--- config.mk ---
export PLATFORM = asap7
export DESIGN_NAME = chiplib_demux4_stream
export DESIGN_NICKNAME = d
export VERILOG_FILES = /design/src/rtl/chiplib_pkg.sv /design/src/rtl/chiplib_skid2.sv /design/src/rtl/chiplib_demux4_stream.sv
export SDC_FILE = /design/constraint.sdc
export NUM_CORES = 1
export LEC_CHECK = 0
export ABC_AREA = 1
export BUFFER_PORTS_ARGS = -buffer_cell BUFx2_ASAP7_75t_R
export CAP_MARGIN = 5
export CORE_UTILIZATION = 45
export CORNER = BC
export DETAILED_ROUTE_END_ITERATION = 10
export PLACE_DENSITY = 0.67
export SLEW_MARGIN = 20
export SYNTH_ARGS = -nofsm -noshare
export SYNTH_HDL_FRONTEND = slang
export SYNTH_SLANG_ARGS = --single-unit
--- constraint.sdc ---
# times in ps, capacitances in fF
create_clock -name clk -period 520 [get_ports clk]
set_clock_uncertainty 10 [all_clocks]
set_input_delay 26 -clock clk [delete_from_list [all_inputs] [get_ports clk]]
set_output_delay 26 -clock clk [all_outputs]
set_load 1 [all_outputs]
--- src/rtl/chiplib_pkg.sv ---
// Shared types and helpers for the chiplib stream cells.
package chiplib_pkg;

  localparam int DST_W   = 2;
  localparam int MAX_OUT = 4;

  typedef enum logic [1:0] {
    ST_IDLE = 2'd0,
    ST_FWD  = 2'd1,
    ST_DROP = 2'd2
  } demux_state_e;

  // Increment that holds at max_v instead of wrapping.
  function automatic logic [31:0] sat_inc(input logic [31:0] v, input logic [31:0] max_v);
    logic [31:0] r;
    if (v == max_v) begin
      r = v;
    end else begin
      r = v + 32'd1;
    end
    return r;
  endfunction

endpackage

--- src/rtl/chiplib_skid2.sv ---
// Two-entry valid/ready register slice: outputs and in_ready are registered.
module chiplib_skid2 #(
  parameter int W = 8
) (
  input  logic         clk,
  input  logic         rst_n,
  input  logic         in_valid,
  output logic         in_ready,
  input  logic [W-1:0] in_data,
  output logic         out_valid,
  input  logic         out_ready,
  output logic [W-1:0] out_data
);

  logic         main_valid_r, skid_valid_r, in_ready_r;
  logic [W-1:0] main_data_r, skid_data_r;
  logic         main_valid_n, skid_valid_n;
  logic [W-1:0] main_data_n, skid_data_n;
  logic         accept_s, take_s;

  // Next-state for main/skid; a held skid entry always drains before new input.
  always_comb begin
    accept_s     = in_valid & in_ready_r;
    take_s       = main_valid_r & out_ready;
    main_valid_n = main_valid_r;
    main_data_n  = main_data_r;
    skid_valid_n = skid_valid_r;
    skid_data_n  = skid_data_r;
    if (take_s || !main_valid_r) begin
      if (skid_valid_r) begin
        main_valid_n = 1'b1;
        main_data_n  = skid_data_r;
        skid_valid_n = 1'b0;
      end else if (accept_s) begin
        main_valid_n = 1'b1;
        main_data_n  = in_data;
      end else begin
        main_valid_n = 1'b0;
      end
    end else if (accept_s) begin
      skid_valid_n = 1'b1;
      skid_data_n  = in_data;
    end else begin
      skid_valid_n = skid_valid_r;
    end
  end

  // Slice registers; in_ready is precomputed from the next skid occupancy.
  always_ff @(posedge clk or negedge rst_n) begin
    if (!rst_n) begin
      main_valid_r <= 1'b0;
      skid_valid_r <= 1'b0;
      in_ready_r   <= 1'b0;
      main_data_r  <= '0;
      skid_data_r  <= '0;
    end else begin
      main_valid_r <= main_valid_n;
      skid_valid_r <= skid_valid_n;
      in_ready_r   <= ~skid_valid_n;
      main_data_r  <= main_data_n;
      skid_data_r  <= skid_data_n;
    end
  end

  assign in_ready  = in_ready_r;
  assign out_valid = main_valid_r;
  assign out_data  = main_data_r;

endmodule

--- src/rtl/chiplib_demux4_stream.sv ---
// 1-to-NUM_OUT packet demux: destination locked per packet, invalid destinations dropped.
module chiplib_demux4_stream
  import chiplib_pkg::*;
#(
  parameter int DW      = 32,
  parameter int NUM_OUT = 4,
  parameter int CNT_W   = 8
) (
  input  logic               clk,
  input  logic               rst_n,
  input  logic               in_valid,
  output logic               in_ready,
  input  logic [DW-1:0]      in_data,
  input  logic [DST_W-1:0]   in_dst,
  input  logic               in_last,
  output logic [MAX_OUT-1:0] out_valid,
  input  logic [MAX_OUT-1:0] out_ready,
  output logic [DW-1:0]      out_data,
  output logic               out_last,
  output logic               drop_pulse,
  output logic [CNT_W-1:0]   drop_cnt
);

  localparam int PW = DST_W + 1 + DW;
  localparam logic [CNT_W-1:0] CNT_MAX = '1;

  demux_state_e     state_r, state_n;
  logic [DST_W-1:0] dst_r, dst_n, fwd_dst_s, main_dst_s;
  logic             in_ready_s, accept_s, drop_s, dst_bad_s, main_valid_s, sel_ready_s;
  logic [PW-1:0]    main_s;
  logic [MAX_OUT-1:0] out_valid_s;
  logic             drop_pulse_r;
  logic [CNT_W-1:0] drop_cnt_r;

  // Packet FSM: decides drop vs. forward and which destination the beat carries.
  always_comb begin
    dst_bad_s = (int'(in_dst) >= NUM_OUT);
    accept_s  = in_valid & in_ready_s;
    state_n   = state_r;
    dst_n     = dst_r;
    drop_s    = 1'b0;
    fwd_dst_s = dst_r;
    case (state_r)
      ST_IDLE: begin
        drop_s    = dst_bad_s;
        fwd_dst_s = in_dst;
        if (accept_s) begin
          dst_n = in_dst;
          if (in_last) begin
            state_n = ST_IDLE;
          end else if (dst_bad_s) begin
            state_n = ST_DROP;
          end else begin
            state_n = ST_FWD;
          end
        end else begin
          state_n = ST_IDLE;
        end
      end
      ST_FWD: begin
        if (accept_s && in_last) begin
          state_n = ST_IDLE;
        end else begin
          state_n = ST_FWD;
        end
      end
      ST_DROP: begin
        drop_s = 1'b1;
        if (accept_s && in_last) begin
          state_n = ST_IDLE;
        end else begin
          state_n = ST_DROP;
        end
      end
      default: begin
        state_n = ST_IDLE;
      end
    endcase
  end

  // FSM state and locked destination.
  always_ff @(posedge clk or negedge rst_n) begin
    if (!rst_n) begin
      state_r <= ST_IDLE;
      dst_r   <= '0;
    end else begin
      state_r <= state_n;
      dst_r   <= dst_n;
    end
  end

  // Drop reporting: pulse and saturating counter.
  always_ff @(posedge clk or negedge rst_n) begin
    if (!rst_n) begin
      drop_pulse_r <= 1'b0;
      drop_cnt_r   <= '0;
    end else begin
      drop_pulse_r <= accept_s & drop_s;
      if (accept_s && drop_s) begin
        drop_cnt_r <= CNT_W'(sat_inc(32'(drop_cnt_r), 32'(CNT_MAX)));
      end else begin
        drop_cnt_r <= drop_cnt_r;
      end
    end
  end

  // Dropped beats are masked here so they never occupy the slice.
  chiplib_skid2 #(.W(PW)) u_skid (
    .clk       (clk),
    .rst_n     (rst_n),
    .in_valid  (in_valid & ~drop_s),
    .in_ready  (in_ready_s),
    .in_data   ({fwd_dst_s, in_last, in_data}),
    .out_valid (main_valid_s),
    .out_ready (sel_ready_s),
    .out_data  (main_s)
  );

  assign main_dst_s  = main_s[PW-1 -: DST_W];
  assign sel_ready_s = out_ready[main_dst_s];

  // One-hot valid decode of the main entry's destination.
  always_comb begin
    out_valid_s = '0;
    for (int i = 0; i < MAX_OUT; i++) begin
      out_valid_s[i] = main_valid_s && (int'(main_dst_s) == i) && (i < NUM_OUT);
    end
  end

  assign out_valid  = out_valid_s;
  assign out_data   = main_s[DW-1:0];
  assign out_last   = main_s[DW];
  assign in_ready   = in_ready_s;
  assign drop_pulse = drop_pulse_r;
  assign drop_cnt   = drop_cnt_r;

endmodule

==> impl_results.md, run 1 <==
* Horiz. Die Dim at 15.6 microns
* Max-slew headroom at the worst pin at 29.8%
* Final RePlAce weighted congestion at about 0.54
* Cell count after placement at between 800 and 900
* Maximum cell stage delay along the critical path at 89 ps
* Post-synthesis cell type with the largest combined area: DFFASRHQNx1
* Wl on M2 at roughly 550 microns
* Mean Syn Cell Area at 0.138 sq um
* M4 wirelength from detailed routing at between 100 and 150 microns
* Reg-to-reg slack, setup at about 190 ps
* Final hold violation count at 2
* First-pass detailed-route iteration total at 4
* Hold Crit Class: input port to asynchronous set/reset pin
* Leak pwr at around 46 nW
* Wire length of the first global-routing pass at 2510 microns
* Total die area at between 200 and 250 sq um
* Kind of critical path: flop to flop
* Power density cells at about 15000 nW/um^2
* Starting density of the core at between 40% and 50%
* Synth Register Bits at 86
* Dominant delay contributor by cell family on the critical path: simple AND/OR/NAND/NOR gates
* Detailed Route WL at ~1500 microns
* CTS buffer count at 9
* Area share of the largest cell type after synthesis at about two fifths
* Register clock-pin slew on the reported worst setup and hold paths at about 20 ps
* Post-Syn Instances at 597
* Critical path capture point type: flop
* Top-level I/O count at slightly below 90
* Data required time of the critical path at about 540 ps
* Post-synthesis instance area at around 83 sq um
* Violated checks: hold timing
* P&R area growth vs syn at 18.1%
* Maximum capacitance violations at 0
* Main flop type after synthesis: DFFASRHQNx1
* Post-CTS setup buffer count at 0
* Worst Max-Slew Pin Slew at 225 ps
* Final ANT Viol Nets at 0
* Share of async-settable or async-resettable flops after synthesis at 100%
* Root buffer cell: BUFx4
* Iter 0 DRT Violations at around 140
* Number of buffer and inverter instances along the worst setup path at 1
* Maximum number of pins on one net before global-route repair at between 60 and 70
* CP Launch Type: flop
* Cell variety after synth at 25
* Arrival @ worst endpoint at between 300 and 400 ps
* Cell Chain, Critical Path: AND2x2 -> OAI21x1 -> NAND3x2 -> BUFx3 -> AOI21x1 -> NOR2x2
* Total vias in the final route at between 5000 and 6000
* Setup repair after global routing missed its margin: no
* Post-route worst hold slack at -1.53 ps
* Maximum vdd ir drop at ~3900 uV
* Post-route non-filler standard cell count at roughly 900
* GRT Total Usage at 7.87%
* Post-layout net count at 836
* Floorplan core area at approximately 180 sq um
* Worst r2r dst: u_skid.out_data[15]
* Accumulated negative setup slack at 0 ps
* Average routed wire per standard cell at around 1.6 microns
* Total grt overflow at 0
* Quantity of gates resized following cts at 0
* Vias in the first global route at 5394
* Buffers on Ports at 88
* Max Clock Freq at around 3000 MHz
* Via/cell ratio at roughly 6
* Launch point of the worst reg-to-reg path: u_skid.out_data[33]
* Count of unresolved DRC violations after routing at 0
* Worst-path maximum fanout at 48
* Max Slew Vio Count at 0
* YS warnings at 1
* Rows at around 50
* Commonest non-fill, non-tap cell in the layout: BUFx2
* Status: finished with violations
* Depth of the worst register-to-register path at 6
* Height of the chip at ~16 microns
* Number of fill cells at about 980
* Insertion delay of the later-clocked pin in the worst-skew pair at approximately 49 ps
* Area contributors post-synth: DFFASRHQNx1, NOR2x2, NAND3x1, OAI21x1, AOI21x1
* H-tree depth at 3
* Min cycle time layout at roughly 330 ps
* CTS Sinks at 86
* # diodes at 0
* Proportion of layout cells with a drive suffix above 1 at 33.4%
* M3 layer wire length in the routed design at about 760 microns
* Library cell contributing the largest single delay on the critical path: NAND3x2
* Fraction of the yosys area taken by sequential cells at just under 40%
* Final-report setup violation count at 0
* Max clock buf depth at 2
* Sum of net half-perimeters after detailed placement at about 1000 microns
* CTS tree: done
* Most frequent cells in the layout: BUFx2, INVx1, DFFASRHQNx1, TIEHIx1, NOR2x2
* Portion of the clock cycle consumed by the worst path in the final layout at ~64%
## stage by stage
step	setup slack (ps)	cell area, sq um	total power, mW	util (%)
after floorplan	309	86.3	1.27	-
after global placement	195	90.6	1.32	50.7
after detailed placement	193	90.6	1.33	50.7
after CTS	188	97.6	1.49	54.6
after global routing	173	97.6	1.54	54.6
final	187	97.6	1.47	54.6
## power by group
part | leakage (nW) | internal [mW] | total, mW | switching (mW)
sequential | 9.93 | 0.396 | 0.463 | 0.0674
combinational | 34.4 | 0.303 | 0.859 | 0.556
clock | 1.23 | 0.0622 | 0.152 | 0.0896
total | 45.6 | 0.762 | 1.47 | 0.713
## cells by family after synthesis
kind of cell	count (synthesis)	synth area share, %
DFF	86	39.5
other	1	0.0529
xor gates and xnor gates	3	0.582
and+or+nand+nor	221	31.3
buffers and inverters	159	11.9
AOI/OAI and AO/OA	127	16.7
## worst max path at each step
stage | from | to | slack [ps] | depth (start not counted)
final | u_skid.out_data[33] | u_skid.out_data[15] | 187 | 6
after global placement | u_skid.out_data[33] | u_skid.out_data[12] | 195 | 6
after floorplan | state_r[0] | u_skid.out_valid | 309 | 6
after detailed placement | u_skid.out_data[33] | u_skid.out_data[13] | 193 | 6
after global routing | u_skid.out_data[33] | u_skid.out_data[13] | 173 | 6
after CTS | u_skid.out_data[33] | u_skid.out_data[13] | 188 | 6
## flip-flops by register name, summed over array words and instances, names as in the netlist, 2 cells and up
signal	flops
drop_cnt	8
dst_r	2
state_r	2
u_skid.skid_data_r	35
u_skid.out_data	35
## timing repair
item / in CTS / in global routing
endpoints found under the hold margin: 108 / 0
endpoints found under the setup margin: 0 / 0
hold buffers: 73 / 0
## cell usage after synthesis, types with 3 or more instances
cell type	number
AO21x1	39
NOR2x2	61
BUFx6f	3
AND2x2	8
AND3x1	8
AOI21x1	42
NAND2x1	47
DFFASRHQNx1	86
XOR2x2	3
BUFx3	4
INVx2	3
INVx3	3
NOR2x1	55
OAI21x1	43
BUFx2	56
NAND3x1	39
INVx1	87
BUFx12f	3
## final cells by class
cell class | count | area (sq um) | area share (%)
Multi-Input combinational cell | 351 | 40.3 | 41.3
Sequential cell | 86 | 32.6 | 33.4
Timing Repair Buffer | 167 | 12.3 | 12.6
Inverter | 93 | 4.20 | 4.30
Tie cell | 86 | 3.76 | 3.86
Tap cell | 98 | 2.86 | 2.93
Clock buffer | 11 | 1.22 | 1.26
Clock inverter | 5 | 0.394 | 0.404
## per-layer routing
metal | GRT usage, % | vias up | part of all wire, %
M4 | 2.00 | 58 | 7.2
M7 | 0 | - | 0
M2 | 17.2 | 3010 | 38
M6 | 0 | 0 | 0
M3 | 16.6 | 229 | 52
M1 | - | 2119 | -
M5 | 2.47 | 0 | 3.5
Note: power is estimated with default switching activity, not from simulation.
==> run 2: changes to the inputs <==
Clock period 520 ps to 328 ps, I/O delays scaled along.
==> impl_results.md, run 2 (same netlist as run 1, synthesis figures left out) <==
* Sink of the worst hold path: u_skid.out_data[4]
* Vias in the first global route at 5618 (+4.2%)
* Horiz. Die Dim at 15.6 microns (unchanged)
* P&R area growth vs syn at 24.1%
* Reg-to-reg slack, setup at 66 ps (-120 ps)
* Final RePlAce weighted congestion at 0.563 (+4.6%)
* Root buffer cell: BUFx4
* Top-level I/O count at 89 (unchanged)
* Power density cells at 23500 nW/um^2 (+56%)
* Cell count after placement at 812 (+0.50%)
* Post-route non-filler standard cell count at 960 (+7.0%)
* Kind of critical path: flop to flop
* Min cycle time layout at 262 ps (-71.5 ps)
* Portion of the clock cycle consumed by the worst path in the final layout at 79.8% (+16 points)
* Hold Crit Class: input port to flop
* Starting density of the core at 46.3% (unchanged)
* Final ANT Viol Nets at 0 (unchanged)
* Post-layout net count at 899 (+7.5%)
* First-pass detailed-route iteration total at 3 (-1)
* Depth of the worst register-to-register path at 8 (+2)
* Critical path capture point type: flop
* Max-slew headroom at the worst pin at 26.6% (-3.2 points)
* Worst r2r dst: u_skid.skid_data_r[10]
* Hold path cells at 5
* Total die area at 242 sq um (unchanged)
* Max clock buf depth at 2 (unchanged)
* Accumulated negative setup slack at 0 ps (unchanged)
* Critical hold path startpoint: in_data[4]
* Pre-CTS worst setup slack at 82.9 ps (-110 ps)
* Setup repair after global routing missed its margin: no
* Via/cell ratio at 5.99 (-0.83%)
* Buffers on Ports at 88 (unchanged)
* CTS tree: done
* Fin util at 57.4% (+2.8 points)
* Maximum vdd ir drop at 7050 uV (+79%)
* Status: finished, final reports clean
* Register clock-pin slew on the reported worst setup and hold paths at 19 ps (about the same)
* # diodes at 0 (unchanged)
* Worst Max-Slew Pin Slew at 235 ps (+10.4 ps)
* Launch point of the worst reg-to-reg path: u_skid.out_data[33]
* Post-CTS setup buffer count at 0 (unchanged)
* Iter 0 DRT Violations at 156 (+9.1%)
* Max Clock Freq at 3820 MHz (+27%)
* Commonest non-fill, non-tap cell in the layout: BUFx2
* Final-report setup violation count at 0 (unchanged)
* Quantity of gates resized following cts at 0 (unchanged)
* Floorplan core area at 179 sq um (unchanged)
* Maximum capacitance violations at 0 (unchanged)
* Max Slew Vio Count at 0 (unchanged)
* Sum of net half-perimeters after detailed placement at 1010 microns (-0.42%)
* Count of unresolved DRC violations after routing at 0 (unchanged)
* Post-route worst hold slack at 2.76 ps (+4.28 ps)
* Detailed Route WL at 1530 microns (+4.4%)
* Arrival @ worst endpoint at 295 ps (-62 ps)
* Data required time of the critical path at 362 ps (-183 ps)
* CTS Sinks at 86 (unchanged)
* Rows at 49 (unchanged)
* Total grt overflow at 0 (unchanged)
* Worst setup slack after layout at 66.4 ps (-120 ps)
* CTS buffer count at 9 (unchanged)
* Height of the chip at 15.6 microns (unchanged)
* Total vias in the final route at 5748 (+6.1%)
* Maximum number of pins on one net before global-route repair at 87 (+26%)
* Final hold violation count at 0 (-2)
* CP Launch Type: flop
* Worst-path maximum fanout at 16 (-67%)
* Leak pwr at 50.3 nW (+10%)
* GRT Total Usage at 8.10% (+0.23 points)
* Average routed wire per standard cell at 1.60 microns (-2.5%)
* Wire length of the first global-routing pass at 2600 microns (+3.7%)
* Most frequent cells in the layout: BUFx2, INVx1, DFFASRHQNx1, TIEHIx1, NOR2x2
* Insertion delay of the later-clocked pin in the worst-skew pair at 48 ps (about the same)
* H-tree depth at 3 (unchanged)
* Proportion of layout cells with a drive suffix above 1 at 38.3% (+4.9 points)
## run 2: worst max-delay path by stage
| stage | startpoint | to | slack (ps) | cells after the start |
|---|---|---|---|---|
| after floorplan | state_r[0] | u_skid.out_valid | 117 | 6 |
| after global placement | u_skid.out_data[33] | u_skid.skid_data_r[10] | 86 | 7 |
| after detailed placement | u_skid.out_data[33] | u_skid.out_data[26] | 83 | 6 |
| after CTS | u_skid.out_data[33] | u_skid.skid_data_r[10] | 69 | 8 |
| after global routing | u_skid.out_data[33] | u_skid.skid_data_r[12] | 54 | 8 |
| final | u_skid.out_data[33] | u_skid.skid_data_r[10] | 66 | 8 |
## run 2: power by group
part	leakage, nW	switching, mW	internal, mW
clock network	1.33	0.135	0.115
registers	9.93	0.106	0.629
logic	39.1	0.903	0.525
## run 2: final cells by class
type,instances,area [sq um]
Fill cell,928,76.1
Clock buffer,14,1.55
Clock inverter,2,0.175
Tie cell,86,3.76
Tap cell,98,2.86
Inverter,93,4.20
Timing Repair Buffer,230,17.1
Multi-Input combinational cell,351,40.3
Sequential cell,86,32.6
## run 2: metrics by stage
stage               total power [mW]  instance area [sq um]
floorplan                       2.02                   86.3
CTS                             2.43                    102
global placement                2.10                   91.2
global route                    2.51                    103
finish                          2.41                    103
detailed placement              2.12                   91.2
## run 2: per-layer routing
layer | global-route usage [%] | wire length (microns) | vias up
M4 | 1.70 | 99 | 62
M7 | 0 | 0 | -
M1 | - | - | 2245
M3 | 16.5 | 776 | 228
M5 | 2.72 | 57 | 0
M2 | 18.6 | 599 | 3213
M6 | 0 | 0 | 0
## run 2: timing repair
action                                  4_1_cts  5_1_grt
hold buffers                                129        3
endpoints found under the setup margin        0        0
endpoints found under the hold margin       157        3
## run 2: critical path, cell delays in order (launching register included)
cell and delay [ps]:
DFFASRHQNx1 75, INVx2 20, NAND3x1 10, NAND2x1 20, NOR2x2 28, BUFx3 41
NAND3x1 17, BUFx2 19, NAND2x1 6
==> run 3: changes to the inputs <==
Settings changed: PLACE_DENSITY 0.67 to 0.69.
Clock period 328 ps to 240 ps, I/O delays scaled along.
==> impl_results.md, run 3 (same netlist as run 1, synthesis figures left out) <==
* Status: finished, final reports clean
* Proportion of layout cells with a drive suffix above 1 at 37.7% (-0.53 points)
* Leak pwr at 51.1 nW (+1.6%)
* Buffers on Ports at 88 (unchanged)
* Sum of net half-perimeters after detailed placement at 1110 microns (+10%)
* CTS Sinks at 86 (unchanged)
* Critical path capture point type: flop
* Worst setup slack after layout at 7.24 ps (-59.1 ps)
* Accumulated negative setup slack at 0 ps (unchanged)
* Register clock-pin slew on the reported worst setup and hold paths at 19 ps (about the same)
* P&R area growth vs syn at 24.3%
* Max Clock Freq at 4300 MHz (+12%)
* Post-layout net count at 891 (-0.89%)
* Worst-path maximum fanout at 13 (-3)
* Setup repair after global routing missed its margin: no
* Floorplan core area at 179 sq um (unchanged)
* Vias in the first global route at 5620 (+0.036%)
* Max clock buf depth at 2 (unchanged)
* First-pass detailed-route iteration total at 3 (unchanged)
* Worst Setup SP: u_skid.out_data[34]
* Quantity of gates resized following cts at 0 (unchanged)
* Final hold violation count at 0 (unchanged)
* Hold Crit Class: input port to flop
* Average routed wire per standard cell at 1.63 microns (+2.2%)
* Maximum capacitance violations at 0 (unchanged)
* Power density cells at 32500 nW/um^2 (+38%)
* Height of the chip at 15.6 microns (unchanged)
* Iter 0 DRT Violations at 96 (-38%)
* Via/cell ratio at 5.99 (+0.12%)
* Post-route worst hold slack at 1.44 ps (-1.31 ps)
* Final ANT Viol Nets at 0 (unchanged)
* Starting density of the core at 46.3% (unchanged)
* Root buffer cell: BUFx4
* GRT Total Usage at 8.25% (+0.15 points)
* CTS buffer count at 9 (unchanged)
* Maximum number of pins on one net before global-route repair at 69 (-21%)
* Launch point of the worst reg-to-reg path: u_skid.out_data[34]
* Min cycle time layout at 233 ps (-28.9 ps)
* Fin util at 57.5% (+0.098 points)
* Top-level I/O count at 89 (unchanged)
* Final-report setup violation count at 0 (unchanged)
* Commonest non-fill, non-tap cell in the layout: BUFx2
* CP Launch Type: flop
* Data required time of the critical path at 264 ps (-98 ps)
* Worst Max-Slew Pin Slew at 101 ps (-134 ps)
* Total die area at 242 sq um (unchanged)
* Wire length of the first global-routing pass at 2630 microns (+0.92%)
* Portion of the clock cycle consumed by the worst path in the final layout at 97.0% (+17 points)
* Max Slew Vio Count at 0 (unchanged)
* Pre-CTS worst setup slack at 12.7 ps (-70.2 ps)
* Arrival @ worst endpoint at 257 ps (-38 ps)
* Insertion delay of the later-clocked pin in the worst-skew pair at 48 ps (about the same)
* Maximum vdd ir drop at 10400 uV (+48%)
* H-tree depth at 3 (unchanged)
* CTS tree: done
* Most frequent cells in the layout: BUFx2, INVx1, DFFASRHQNx1, TIEHIx1, NOR2x2
* Power after layout at 3.34 mW (+38%)
* Max-slew headroom at the worst pin at 68.4% (+42 points)
* Rows at 49 (unchanged)
* Critical hold path startpoint: out_ready[3]
* Count of unresolved DRC violations after routing at 0 (unchanged)
* Detailed Route WL at 1550 microns (+1.2%)
* # diodes at 0 (unchanged)
* Final RePlAce weighted congestion at 0.546 (-3.0%)
* Horiz. Die Dim at 15.6 microns (unchanged)
* Kind of critical path: flop to flop
* Total vias in the final route at 5701 (-0.82%)
* Total grt overflow at 0 (unchanged)
## run 3: cell types whose count changed in the layout (fill, tap and decap cells not counted), sizes merged
cell / before / now
BUF: 244 / 234
INV: 95 / 96
## run 3: layer usage
metal,track usage [%],routed length [microns],vias to the layer above
M7,0,0,-
M6,0,0,0
M5,2.59,51,0
M4,1.97,112,57
M3,17.2,799,275
M2,18.4,587,3141
M1,-,-,2228
## run 3: final cells by class
class                           count  area, sq um
Sequential cell                    86         32.6
Timing Repair Buffer              222         17.5
Inverter                           93         4.20
Clock inverter                      3        0.233
Multi-Input combinational cell    351         40.3
Clock buffer                       12         1.30
Tie cell                           86         3.76
Fill cell                         937         75.9
Tap cell                           98         2.86
## run 3: what timing repair did
action                                 in CTS  in global routing
endpoints found under the hold margin     100                  0
hold buffers                              112                  0
setup buffers                               0                  0
## run 3: worst paths after layout
kind | cells past startpoint | to | slack [ps]
max in group asynchronous | 5 | u_skid.skid_data_r[25] | 185
hold reg to reg | 3 | u_skid.skid_data_r[33] | 36
hold / removal | 5 | u_skid.out_valid | 1
min in group asynchronous | 5 | u_skid.out_data[31] | 7
setup reg to reg | 7 | u_skid.out_data[11] | 7
setup / recovery | 7 | u_skid.out_data[11] | 7
## run 3: stage by stage
stage	instance area (sq um)	cells
2_1_floorplan	86.3	682
3_3_place_gp	93.0	824
3_5_place_dp	93.0	824
4_1_cts	103	951
5_1_grt	103	951
6_report	103	951
## run 3: worst max-delay path: stages (launching register included)
cell	delay, ps
DFFASRHQNx1	71
INVx3	17
NAND3x1	14
NAND2x1	14
OAI21x1	32
BUFx6f	31
NOR2x2	13
NOR2x2	8
## run 3: report_power, final
group / total (mW) / leakage [nW] / switching (mW) / internal [mW]
combinational: 2.03 / 40.0 / 1.27 / 0.765
clock: 0.319 / 1.16 / 0.184 / 0.135
sequential: 0.990 / 9.93 / 0.131 / 0.858
total: 3.34 / 51.1 / 1.58 / 1.76
